$ cat src/rtl/mac_rx_rmii_front.sv
// RMII receive front end: registers CRS_DV/RXD, strips preamble/SFD and streams
// payload dibits into the rx dibit FIFO while tracking frame length and errors.
module mac_rx_rmii_front #(
  parameter int MIN_PRE_DIBITS = 8,
  parameter int MIN_DIBITS     = 256,
  parameter int MAX_DIBITS     = 6072,
  parameter int CNT_W          = 13
) (
  input  logic             clk,
  input  logic             rst,
  input  logic             I_crs_dv,
  input  logic [1:0]       I_rxd,
  input  logic             I_fifo_full,
  output logic             O_fifo_wr,
  output logic [1:0]       O_fifo_data,
  output logic             O_frame_start,
  output logic             O_frame_end,
  output logic             O_frame_err,
  output logic [CNT_W-1:0] O_dibit_cnt,
  output logic             O_busy
);

  localparam int PRE_W = $clog2(MIN_PRE_DIBITS + 1);
  localparam logic [PRE_W-1:0] PRE_MIN = PRE_W'(MIN_PRE_DIBITS);
  localparam logic [CNT_W-1:0] CNT_MIN = CNT_W'(MIN_DIBITS);
  localparam logic [CNT_W-1:0] CNT_MAX = CNT_W'(MAX_DIBITS);

  typedef enum logic [1:0] {IDLE, PRE, DATA, DROP} state_t;

  state_t           state, state_next;
  logic             crs_q;
  logic [1:0]       rxd_q;
  logic [PRE_W-1:0] pre_cnt, pre_cnt_next;
  logic [CNT_W-1:0] dibit_cnt, dibit_cnt_next;
  logic             bad_drop, bad_drop_next;
  logic             wr_next, start_next, end_next, err_next;

  always_ff @(posedge clk or posedge rst) begin
    if (rst) begin
      crs_q         <= 1'b0;
      rxd_q         <= 2'b00;
      state         <= IDLE;
      pre_cnt       <= '0;
      dibit_cnt     <= '0;
      bad_drop      <= 1'b0;
      O_fifo_wr     <= 1'b0;
      O_fifo_data   <= 2'b00;
      O_frame_start <= 1'b0;
      O_frame_end   <= 1'b0;
      O_frame_err   <= 1'b0;
    end else begin
      crs_q         <= I_crs_dv;
      rxd_q         <= I_rxd;
      state         <= state_next;
      pre_cnt       <= pre_cnt_next;
      dibit_cnt     <= dibit_cnt_next;
      bad_drop      <= bad_drop_next;
      O_fifo_wr     <= wr_next;
      O_fifo_data   <= rxd_q;
      O_frame_start <= start_next;
      O_frame_end   <= end_next;
      O_frame_err   <= err_next;
    end
  end

  assign O_dibit_cnt = dibit_cnt;
  assign O_busy      = (state != IDLE);

  always_comb begin
    state_next     = state;
    pre_cnt_next   = pre_cnt;
    dibit_cnt_next = dibit_cnt;
    bad_drop_next  = bad_drop;
    wr_next        = 1'b0;
    start_next     = 1'b0;
    end_next       = 1'b0;
    err_next       = 1'b0;
    case (state)
      IDLE: begin
        if (crs_q) begin
          if (rxd_q == 2'b01) begin
            state_next   = PRE;
            pre_cnt_next = PRE_W'(1);
          end else begin
            state_next    = DROP;
            bad_drop_next = 1'b0;
          end
        end
      end
      PRE: begin
        if (!crs_q) begin
          state_next = IDLE;
        end else if (rxd_q == 2'b01) begin
          if (pre_cnt < PRE_MIN) pre_cnt_next = pre_cnt + 1'b1;
        end else if (rxd_q == 2'b11 && pre_cnt >= PRE_MIN) begin
          state_next     = DATA;
          dibit_cnt_next = '0;
        end else begin
          state_next    = DROP;
          bad_drop_next = 1'b0;
        end
      end
      DATA: begin
        if (!crs_q) begin
          state_next = IDLE;
          end_next   = 1'b1;
          err_next   = (dibit_cnt < CNT_MIN) || (dibit_cnt[1:0] != 2'b00);
        end else if (I_fifo_full || dibit_cnt == CNT_MAX) begin
          // Overflow or over-length: abandon, report once carrier drops.
          state_next    = DROP;
          bad_drop_next = 1'b1;
        end else begin
          wr_next        = 1'b1;
          start_next     = (dibit_cnt == '0);
          dibit_cnt_next = dibit_cnt + 1'b1;
        end
      end
      DROP: begin
        if (!crs_q) begin
          state_next    = IDLE;
          end_next      = bad_drop;
          err_next      = bad_drop;
          bad_drop_next = 1'b0;
        end
      end
      default: state_next = IDLE;
    endcase
  end

endmodule

$ cat config.mk
export PLATFORM = asap7
export DESIGN_NAME = mac_rx_rmii_front
export DESIGN_NICKNAME = d
export VERILOG_FILES = /design/src/rtl/mac_rx_rmii_front.sv
export SDC_FILE = /design/constraint.sdc
export NUM_CORES = 1
export LEC_CHECK = 0
export ABC_AREA = 1
export BUFFER_PORTS_ARGS = -buffer_cell BUFx2_ASAP7_75t_R
export CAP_MARGIN = 20
export CORE_UTILIZATION = 57
export CORNER = BC
export CTS_BUF_LIST = BUFx2_ASAP7_75t_R
export DETAILED_ROUTE_END_ITERATION = 8
export GPL_TIMING_DRIVEN = 1
export PLACE_DENSITY_LB_ADDON = 0.08
export SYNTH_ARGS = -nofsm -noshare
export SYNTH_HDL_FRONTEND = slang
export SYNTH_SLANG_ARGS = --single-unit
$ cat constraint.sdc
# times in ps, capacitances in fF
create_clock -name clk -period 270 [get_ports clk]
set_clock_uncertainty 5 [all_clocks]
set_input_delay 27 -clock clk [delete_from_list [all_inputs] [get_ports clk]]
set_output_delay 27 -clock clk [all_outputs]
set_load 5 [all_outputs]
### Word-level counts from Yosys, hierarchy flattened

Cells that the tools add are included.

| storage, ports and cells | value |
|---|---|
| bits of input ports | 6 |
| bits in registers | 29 |

| cells by class | value |
|---|---|
| muxes and demuxes | 41 |
| equality and inequality tests | 21 |
| reduce and logical (&&, ||, !) cells | 13 |
| magnitude comparators | 3 |
| $add $sub $neg | 2 |

Operator list:

| cell | number |
|---|---|
| 13-bit 2-to-1 mux | 5 |
| 2-bit != test, second input constant | 13 |
| 13-bit case mux with 2 select lines | 1 |
| 4-bit 2-to-1 mux | 5 |
| 1-bit 2-to-1 mux | 18 |
| 2-bit 2-to-1 mux | 7 |
| 13-bit by 1-bit adder with 13-bit output, second input constant | 1 |
| 13-bit == test, second input constant | 1 |
| 13-bit logical NOT | 1 |
| 13-bit by 9-bit < comparator with 1-bit output, second input constant | 1 |
| 6-bit AND reduction | 2 |
| 2-bit case mux with 4 select lines | 1 |
| 4-bit case mux with 2 select lines | 1 |
| 8-bit AND reduction | 1 |
| 2-bit nonzero test | 4 |
| 2-bit == test, second input constant | 3 |
| 3-bit != test, second input constant | 2 |
| 4-bit by 1-bit adder with 4-bit output, second input constant | 1 |
| 2-bit by 1-bit == test with 1-bit output, second input constant | 2 |
| 4-bit >= comparator, second input constant | 1 |
| 4-bit < comparator, second input constant | 1 |
| 1-bit case mux with 2 select lines | 2 |
| 1-bit case mux with 4 select lines | 1 |
| 4-bit AND reduction | 1 |
| other kinds (3) | 4 |

### Depth between registers and ports, before layout

Gate-level depths: netlist (run 1).

| logic depth | value |
|---|---|
| depth after elaboration | 6 |
| gate-level depth with buffers | 9 |
| gate-level depth less buffers | 8 |

### Least setup slack after synthesis (run 1)

No wires, ideal clock.

| timing | value |
|---|---|
| path kind | register to register |
| from | register state[1] |
| to | register dibit_cnt[2] (netlist: O_dibit_cnt[2]) |
| path buffers | 1 |
| stages on the path, launching flop included | 8 |
| clock period less this slack | 210.9 ps |
| path slack | 59.1 ps |
| arrival time | 190.8 ps |
| cells stage by stage | DFFASRHQNx1 -> INVx2 -> AND3x1 -> INVx1 -> AOI21x1 -> OAI21x1 -> BUFx6f -> OAI21x1 |

| on the way | value |
|---|---|
| word-level cells in the longest chain between the ends | 3 |
| elaborated cells on any way between the ends | 10 |
| classes of those cells | eq/ne: 7; mux: 1; reduce/logical: 2 |

Ends and longest elaborated chain:

| element | RTL line | source |
|---|---|---|
| start: declaration | 30 | `state_t state, state_next;` |
| start signal: assignment | 54 | `state <= state_next;` |
| 2-bit == test or 2-bit by 1-bit == test with 1-bit output (tied branches) | 78 | `case (state)` |
| 2-bit != test (no source line) or 2-bit nonzero test (tied branches) | n/a |  |
| 6-bit AND reduction (no source line) | n/a |  |
| end signal: assignment | 56 | `dibit_cnt <= dibit_cnt_next;` |
| end: declaration | 34 | `logic [CNT_W-1:0] dibit_cnt, dibit_cnt_next;` |

Parallel ways exist; a longest one is shown, timed or not.
A chain may end at the register's enable or synchronous reset.

### Final worst setup path (run 1)

| timing | value |
|---|---|
| from | register state[0] |
| to | register dibit_cnt[5] (netlist: O_dibit_cnt[5]) |

Same word-level chain as after synthesis.

==> results of run 1 <==
[worst max-delay path by stage]
stage,from,to,slack (ps)
2_1_floorplan,state[1]$_DFFE_PP0P_,O_dibit_cnt[2]$_DFFE_PP0P_,59
3_3_place_gp,O_dibit_cnt[0]$_DFFE_PP0P_,O_dibit_cnt[12]$_DFFE_PP0P_,45
3_5_place_dp,state[0]$_DFFE_PP0P_,O_dibit_cnt[5]$_DFFE_PP0P_,44
4_1_cts,state[0]$_DFFE_PP0P_,O_dibit_cnt[5]$_DFFE_PP0P_,39
5_1_grt,state[0]$_DFFE_PP0P_,O_dibit_cnt[5]$_DFFE_PP0P_,30
6_report,state[0]$_DFFE_PP0P_,O_dibit_cnt[5]$_DFFE_PP0P_,37
[per-layer routing]
layer,GRT usage,share of wire,up-vias
M3,0.145,0.48,101
M7,0,0,-
M2,0.168,0.39,1026
M6,0,0,0
M4,0.0336,0.096,22
M5,0.0242,0.028,0
M1,-,-,767
[cells by family (layout without fill, tap and decap cells)]
| family | after synthesis | after routing | synth area share |
|---|---|---|---|
| AO/OA/AOI/OAI | 40 | 40 | 0.160 |
| XOR/XNOR | 5 | 5 | 0.0288 |
| buffers and inverters | 47 | 82 | 0.0881 |
| flip-flops | 29 | 29 | 0.395 |
| other | 1 | 29 | 0.00157 |
| AND/OR/NAND/NOR | 93 | 93 | 0.326 |
[state kept, by name, summed over array words and instances, names as in the netlist]
signal,flops
O_dibit_cnt,13
O_fifo_data,2
O_fifo_wr,1
O_frame_end,1
O_frame_err,1
O_frame_start,1
bad_drop,1
crs_q,1
pre_cnt,4
rxd_q,2
state,2
[area by class of cell]
| type | instances | area [um^2] |
|---|---|---|
| tie | 29 | 1.27 |
| clock inverter | 3 | 0.175 |
| sequential | 29 | 11.0 |
| inverter | 42 | 1.92 |
| multi-input combinational | 138 | 14.3 |
| fill | 273 | 13.7 |
| timing repair buffer | 32 | 2.41 |
| clock buffer | 5 | 0.365 |
| tap | 50 | 1.46 |
[power breakdown]
group          switching [W]  leakage [nW]  internal (W)
Clock              0.0000574         0.315     0.0000284
Combinational       0.000218          12.7      0.000121
Sequential         0.0000622          3.12      0.000172
Total               0.000338          16.1      0.000322
[repair_timing]
action | CTS | global route
setup buffers | 0 | 0
hold buffers | 6 | 0
setup endpoints to repair | 0 | 0
endpoints found under the hold margin | 3 | 0
[tightest hold or removal path, cell delays in order]
cell,delay [ps]
BUFx2,10
BUFx2,12
BUFx2,12
[cell usage in the layout, fill, tap and decap left out, types with 5 or more instances in the layout]
cell / instances
AND3x1: 8
AND4x1: 6
AO21x1: 6
AOI21x1: 8
BUFx2: 36
DFFASRHQNx1: 29
INVx1: 37
INVx2: 7
NAND2x1: 44
NAND2x2: 6
NOR2x1: 16
OA21x2: 6
OAI21x1: 17
TIEHIx1: 29
XOR2x2: 5
[stage by stage]
stage,hold slack [ps],setup slack [ps],total power (W)
after floorplan,12.0,59.1,0.000540
after detailed placement,23.1,43.6,0.000576
after global placement,23.1,45.4,0.000574
after CTS,4.55,39.3,0.000663
final,5.36,36.9,0.000659
after global routing,2.53,29.5,0.000685
==> flow_metrics.tcl, run 1 <==
set metrics [dict create \
    status "complete, no violations" \
    cpMostUsedCell "NAND2x1" \
    port-buffer-count 25 \
    min-delay-path-class "input port to register" \
    max_slew.worst_pin.slew_ps 179 \
    grt_max_degree 30 \
    cellLeakagePower_nw 16.1 \
    slowest_delay_ps 75 \
    finalSetupTns_ps 0 \
    utilization 0.705 \
    r2r_slack_ps 37 \
    die_width_um 8.98 \
    yosys.area.top_type_share 0.395 \
    crit_chain "INVx2 -> NAND2x1 -> NAND2x1 -> OAI21x1 -> BUFx6f -> NAND2x1 -> OAI21x1" \
    dp_cells 314 \
    hpwl_um 352 \
    dieArea_um2 80.7 \
    critical-path-top-delay-family "flip-flops" \
    end_kind "register" \
    maxCapViolCount 0 \
    ys_ff_latch 29 \
    powerDensity_nw_per_um2 20000 \
    syn_area_um2 27.8 \
    ctsResizeCount 0 \
    grt_util_all_layers 0.0757 \
    reg2reg_from "state[0]$_DFFE_PP0P_" \
    num_rows 25 \
    slew_headroom 0.440 \
    min_from "I_crs_dv" \
    die_h_um 8.98 \
    hold_viol 0 \
    clk_path_buf_depth 2 \
    synth_top_area_cell "DFFASRHQNx1" \
    dr_wl_m3_um 222 \
    coreArea_um2 46.7 \
    synthCells 215 \
    h-tree-depth 2 \
    cp.required_ps 297 \
    drv_slew 0 \
    via_per_inst 5.84 \
    setup_viol 0 \
    cp_slowest_cell "DFFASRHQNx1" \
    wl_per_cell_um 1.40 \
    synth_area_per_cell_um2 0.129 \
    synthTopCellsByCount "44 x NAND2x1, 37 x INVx1, 29 x DFFASRHQNx1" \
    grt_overflow 0 \
    placed_area_um2 31.9 \
    wl_m4_um 44 \
    gp_congestion 0.555 \
    grt_pass1_wl_um 761 \
    seq_area_frac_synth 0.395 \
    wl_m2_um 179 \
    fin_crit_ps 233 \
    syn_to_final_growth_pct 18.4 \
    final-instance-count-excl-fill 328 \
    vdd_drop_max_mv 3.90 \
    cts_sinks 29 \
    synthArstFlopShare 1.00 \
    whs_endpoint "crs_q$_DFF_PP0_" \
    numCtsBuffers 5 \
    cts_tree "done" \
    num_vias 1916 \
    clk_latency_ps 37 \
    nNetsFinal 283 \
    holdPathStages 3 \
    r2r-end "O_dibit_cnt[5]$_DFFE_PP0P_" \
    rsz0062_at_grt "false" \
    synthTopCellsByArea "DFFASRHQNx1 40%, NAND2x1 14%, OAI21x1 7.1%, INVx1 5.8%, NOR2x1 5.0%" \
    synth_warnings 1 \
    root_buffer "BUFx2" \
    clkTransAtPathRegs_ps 21 \
    critical_path_class "register to register" \
    path_max_fanout 12 \
    grt_pass1_vias 1757 \
    synth_ff_type "DFFASRHQNx1" \
    timing.final.crit_share 0.863 \
    fmax_ghz 4.29 \
    first_pass_iters 3 \
    crit_buf_inv 2 \
    rr_worst_depth 7 \
    wl_um 459 \
    start_kind "register" \
    drtAntennaViolNets 0 \
    synth.distinct_cells 26 \
    drc 0 \
    stdcell_area_um2 32.9 \
    yosysMostFrequentCell "NAND2x1" \
    boundaryPins 26 \
    cp.depth 7 \
    drt_iter0_drc 47 \
    start_util 0.596 \
    cp.arrival_ps 260 \
    diodes 0 \
    layout-drive-gt1-share 0.245 \
]
(Power assumes the default switching activity.)
==> run 2: changes to the inputs <==
- CORE_UTILIZATION: 57 -> 40
==> run 2 against run 1 <==
- die area rose by 32%
- wire length rose by 9.2%
- combinational power rose by 1%
- worst setup slack improved by 1.5 ps
- sequential power barely moved
- hold slack got worse by 1.9 ps
- final cell count rose by 3.7%
- maximum frequency rose by 0.63%
- global-route usage fell by 1.7 points
==> flow_metrics.tcl, run 2 (same netlist as run 1, synthesis figures left out) <==
set metrics [dict create \
    grt_overflow 0 \
    min-delay-path-class "input port to register" \
    crit_buf_inv 0 \
    pre_cts_ws_ps 43.2 \
    grt_pass1_vias 1771 \
    cpMostUsedCell "NAND2x1" \
    utilization 0.498 \
    root_buffer "BUFx2" \
    critical-path-top-delay-family "simple AND/OR/NAND/NOR gates" \
    dp_cells 326 \
    holdWs_ps 3.51 \
    grt_pass1_wl_um 814 \
    fillCellCount 402 \
    syn_to_final_growth_pct 19.9 \
    slowest_delay_ps 67 \
    status "complete, no violations" \
    max_slew.worst_pin.slew_ps 182 \
    cts_tree "done" \
    wl_per_cell_um 1.47 \
    gp_congestion 0.529 \
    timing.final.crit_share 0.858 \
    layout-drive-gt1-share 0.250 \
    nNetsFinal 285 \
    dr_wl_m3_um 234 \
    num_rows 30 \
    maxCapViolCount 0 \
    drtAntennaViolNets 0 \
    wl_um 501 \
    vdd_drop_max_mv 3.67 \
    drc 0 \
    cellLeakagePower_nw 16.2 \
    most-common-layout-cells "44 x NAND2x1, 37 x INVx1, 37 x BUFx2" \
    diodes 0 \
    wl_m2_um 220 \
    num_vias 1938 \
    end_kind "register" \
    clk_path_buf_depth 2 \
    numCtsBuffers 5 \
    layout_commonest_cell "NAND2x1" \
    start_kind "register" \
    grt_util_all_layers 0.0590 \
    via_per_inst 5.70 \
    drv_slew 0 \
    port-buffer-count 25 \
    hpwl_um 377 \
    hold_viol 0 \
    multi_input_area_um2 14.3 \
    cts_sinks 29 \
    critical_path_class "register to register" \
    seq_area_um2 11.0 \
    path_max_fanout 7 \
    final-instance-count-excl-fill 340 \
    first_pass_iters 2 \
    coreArea_um2 66.9 \
    finalSetupTns_ps 0 \
    die_h_um 10.3 \
    fin_crit_ps 232 \
    largest_register_ffs 13 \
    start_util 0.415 \
    rsz0062_at_grt "false" \
    powerDensity_nw_per_um2 20200 \
    fmax_ghz 4.32 \
    crit_chain "NOR2x2 -> NAND2x1 -> NOR2x1 -> NAND2x1 -> XOR2x2 -> NAND2x1 -> OAI21x1" \
    boundaryPins 26 \
    cp_slowest_cell "DFFASRHQNx1" \
    ctsResizeCount 0 \
    slew_headroom 0.432 \
    grt_max_degree 30 \
    clkTransAtPathRegs_ps 24 \
    postLayoutSetupSlackWorst_ps 38.3 \
    dieArea_um2 107 \
    h-tree-depth 2 \
    die_width_um 10.3 \
    cp.arrival_ps 251 \
    clk_latency_ps 38 \
    wl_m4_um 32 \
    cp.required_ps 289 \
    setup_viol 0 \
    drt_iter0_drc 52 \
]
-- run 2: through the flow --
| step | total power, W | instance area [um^2] |
|---|---|---|
| after detailed placement | 0.000584 | 32.3 |
| after global placement | 0.000583 | 32.3 |
| after CTS | 0.000677 | 33.3 |
| after global routing | 0.000700 | 33.3 |
| final | 0.000673 | 33.3 |
| after floorplan | 0.000540 | 29.0 |
-- run 2: cell type report --
| type | instances | share of cell area |
|---|---|---|
| Multi-Input combinational cell | 138 | 0.429 |
| Sequential cell | 29 | 0.330 |
| Timing Repair Buffer | 34 | 0.0756 |
| Inverter | 42 | 0.0577 |
| Tap cell | 60 | 0.0525 |
| Tie cell | 29 | 0.0380 |
| Clock buffer | 6 | 0.0131 |
| Clock inverter | 2 | 0.00394 |
-- run 2: worst paths after layout --
kind                                          endpoint  cells past startpoint  slack, ps                       start
setup / recovery           O_dibit_cnt[12]$_DFFE_PP0P_                      7         38  O_dibit_cnt[0]$_DFFE_PP0P_
setup reg to reg           O_dibit_cnt[12]$_DFFE_PP0P_                      7         38  O_dibit_cnt[0]$_DFFE_PP0P_
hold reg to reg               O_fifo_data[0]$_DFF_PP0_                      1         31          rxd_q[0]$_DFF_PP0_
hold / removal                      rxd_q[0]$_DFF_PP0_                      3          4                    I_rxd[0]
min in group asynchronous           rxd_q[0]$_DFF_PP0_                      2         27                         rst
max in group asynchronous      O_frame_start$_DFF_PP0_                      2        203                         rst
-- run 2: repair_timing --
| item | 4_1_cts | 5_1_grt |
|---|---|---|
| endpoints found under the hold margin | 3 | 0 |
| hold buffers | 6 | 0 |
| endpoints found under the setup margin | 0 | 0 |
| setup buffers | 0 | 0 |
-- run 2: routing by layer --
metal,GRT usage,part of all wire,up-vias
M1,-,-,771
M2,0.141,0.44,1083
M3,0.108,0.47,66
M4,0.0217,0.064,18
M5,0.0191,0.028,0
M6,0,0,0
M7,0,0,-
-- run 2: worst reg2reg max path: stages, from the launching register on --
cell and delay (ps):
DFFASRHQNx1 67, NOR2x2 27, NAND2x1 25, NOR2x1 33, NAND2x1 21, XOR2x2 27, NAND2x1 8, OAI21x1 6
-- run 2: where the power goes --
group / internal (W) / switching [W] / total [W]
Combinational: 0.000125 / 0.000219 / 0.000344
Sequential: 0.000172 / 0.0000634 / 0.000235
Clock: 0.0000328 / 0.0000604 / 0.0000931
Total: 0.000329 / 0.000343 / 0.000673
==> run 3: changes to the inputs <==
--- a/config.mk
+++ b/config.mk
@@ -15,4 +15,5 @@
 export GPL_TIMING_DRIVEN = 1
 export PLACE_DENSITY_LB_ADDON = 0.08
+export SKIP_LAST_GASP = 1
 export SYNTH_ARGS = -nofsm -noshare
 export SYNTH_HDL_FRONTEND = slang
==> constraint.sdc (replaced) <==
# times in ps, capacitances in fF
create_clock -name clk -period 270 [get_ports clk]
set_clock_uncertainty 5 [all_clocks]
set_input_delay 81 -clock clk [delete_from_list [all_inputs] [get_ports clk]]
set_output_delay 81 -clock clk [all_outputs]
set_load 5 [all_outputs]
==> run 3 against run 2 <==
- worst setup slack got worse by 10 ps
- largest power group unchanged
- final cell count shrank 1.8%
- sequential share of layout area grew 0.41 points
- wire length is 1.4% lower
- largest cell class unchanged
- critical path type is now register to output port
- register-to-register slack about the same
- sequential power shrank 2%
- die area did not move
- non-clock buffer count is 6 lower
- combinational power grew 1%
- maximum frequency is 4.3% lower
==> flow_metrics.tcl, run 3 (same netlist as run 1, synthesis figures left out) <==
set metrics [dict create \
    status "complete, no violations" \
    clk_path_buf_depth 2 \
    num_rows 30 \
    boundaryPins 26 \
    layout_commonest_cell "NAND2x1" \
    ctsResizeCount 0 \
    root_buffer "BUFx2" \
    die_h_um 10.3 \
    grt_pass1_vias 1783 \
    coreArea_um2 66.9 \
    layout-drive-gt1-share 0.234 \
    vdd_drop_max_mv 3.82 \
    die_width_um 10.3 \
    clkTransAtPathRegs_ps 23 \
    min-delay-path-class "register to register" \
    power.total_w 0.000665 \
    path_max_fanout 6 \
    drv_slew 0 \
    fillCellCount 398 \
    hpwl_um 385 \
    cellLeakagePower_nw 16.0 \
    numCtsBuffers 5 \
    wl_um 494 \
    drc 0 \
    h-tree-depth 2 \
    via_per_inst 5.68 \
    maxCapViolCount 0 \
    end_kind "output port" \
    powerDensity_nw_per_um2 20200 \
    drt_iter0_drc 23 \
    critical_path_class "register to output port" \
    cts_sinks 29 \
    fmax_ghz 4.13 \
    port-buffer-count 25 \
    grt_max_degree 30 \
    cp.arrival_ps 156 \
    grt_overflow 0 \
    start_kind "register" \
    diodes 0 \
    slew_headroom 0.782 \
    dieArea_um2 107 \
    timing.final.crit_share 0.896 \
    first_pass_iters 2 \
    fin_crit_ps 242 \
    cts_setup_buffers 0 \
    cts_tree "done" \
    wl_per_cell_um 1.48 \
    most-common-layout-cells "44 x NAND2x1, 37 x INVx1, 30 x BUFx2" \
    syn_to_final_growth_pct 18.5 \
    start_util 0.415 \
    drtAntennaViolNets 0 \
    num_vias 1898 \
    max_slew.worst_pin.slew_ps 69.6 \
    clk_latency_ps 37 \
    hold_viol 0 \
    dp_cells 326 \
    setup_viol 0 \
    largest_register_ffs 13 \
    final-instance-count-excl-fill 334 \
    nNetsFinal 279 \
    cts_hold_buf 0 \
    gp_congestion 0.565 \
    rsz0062_at_grt "false" \
    grt_pass1_wl_um 826 \
    grt_util_all_layers 0.0594 \
    cp.required_ps 184 \
    finalSetupTns_ps 0 \
]
==> run 3: changes by cell type in the layout (fill, tap and decap cells not counted) <==
cell and delta:
BUFx6f +1, INVx2 +2, INVx3 -1, BUFx2 -7
BUFx3 -1
==> run 3: area by class of cell <==
cell class	instances	area (um^2)	share of cell area
inverter	42	1.92	0.0584
tie	29	1.27	0.0385
timing repair buffer	28	2.14	0.0651
clock inverter	3	0.175	0.00531
clock buffer	5	0.365	0.0111
multi-input combinational	138	14.3	0.435
sequential	29	11.0	0.334
tap	60	1.75	0.0531
==> run 3: path summary, 6_finish.rpt <==
check	cells after the start	to	slack, ps	from
setup / recovery	2	O_busy	28	state[1]$_DFFE_PP0P_
hold / removal	1	O_fifo_data[0]$_DFF_PP0_	31	rxd_q[0]$_DFF_PP0_
setup reg to reg	7	O_dibit_cnt[12]$_DFFE_PP0P_	39	O_dibit_cnt[0]$_DFFE_PP0P_
hold reg to reg	1	O_fifo_data[0]$_DFF_PP0_	31	rxd_q[0]$_DFF_PP0_
max in group asynchronous	3	O_dibit_cnt[8]$_DFFE_PP0P_	179	rst
min in group asynchronous	3	O_dibit_cnt[6]$_DFFE_PP0P_	59	rst
==> run 3: critical path, cell delays in order, from the launching register on <==
cell	delay [ps]
DFFASRHQNx1	65
NAND2x2	27
BUFx2	25
==> run 3: through the flow <==
step                      utilization  hold WS [ps]  area (um^2)  worst slack [ps]
final                           0.492          31.1         32.9              28.0
after global routing            0.492          32.4         32.9              22.5
after CTS                       0.492          31.4         32.9              27.2
after detailed placement        0.484          31.5         32.4              36.6
after global placement          0.484          31.5         32.4              37.6
after floorplan                     -          29.7         29.0              53.1
==> run 3: layer usage <==
metal	vias up	wire length [um]	global-route usage
M7	-	0	0
M6	0	0	0
M5	0	14	0.0171
M4	17	34	0.0232
M3	82	226	0.108
M2	1040	219	0.143
M1	759	-	-
==> run 3: where the power goes <==
| part | switching [W] | internal (W) |
|---|---|---|
| clock network | 0.0000586 | 0.0000285 |
| logic | 0.000224 | 0.000124 |
| registers | 0.0000585 | 0.000172 |
| total | 0.000341 | 0.000324 |
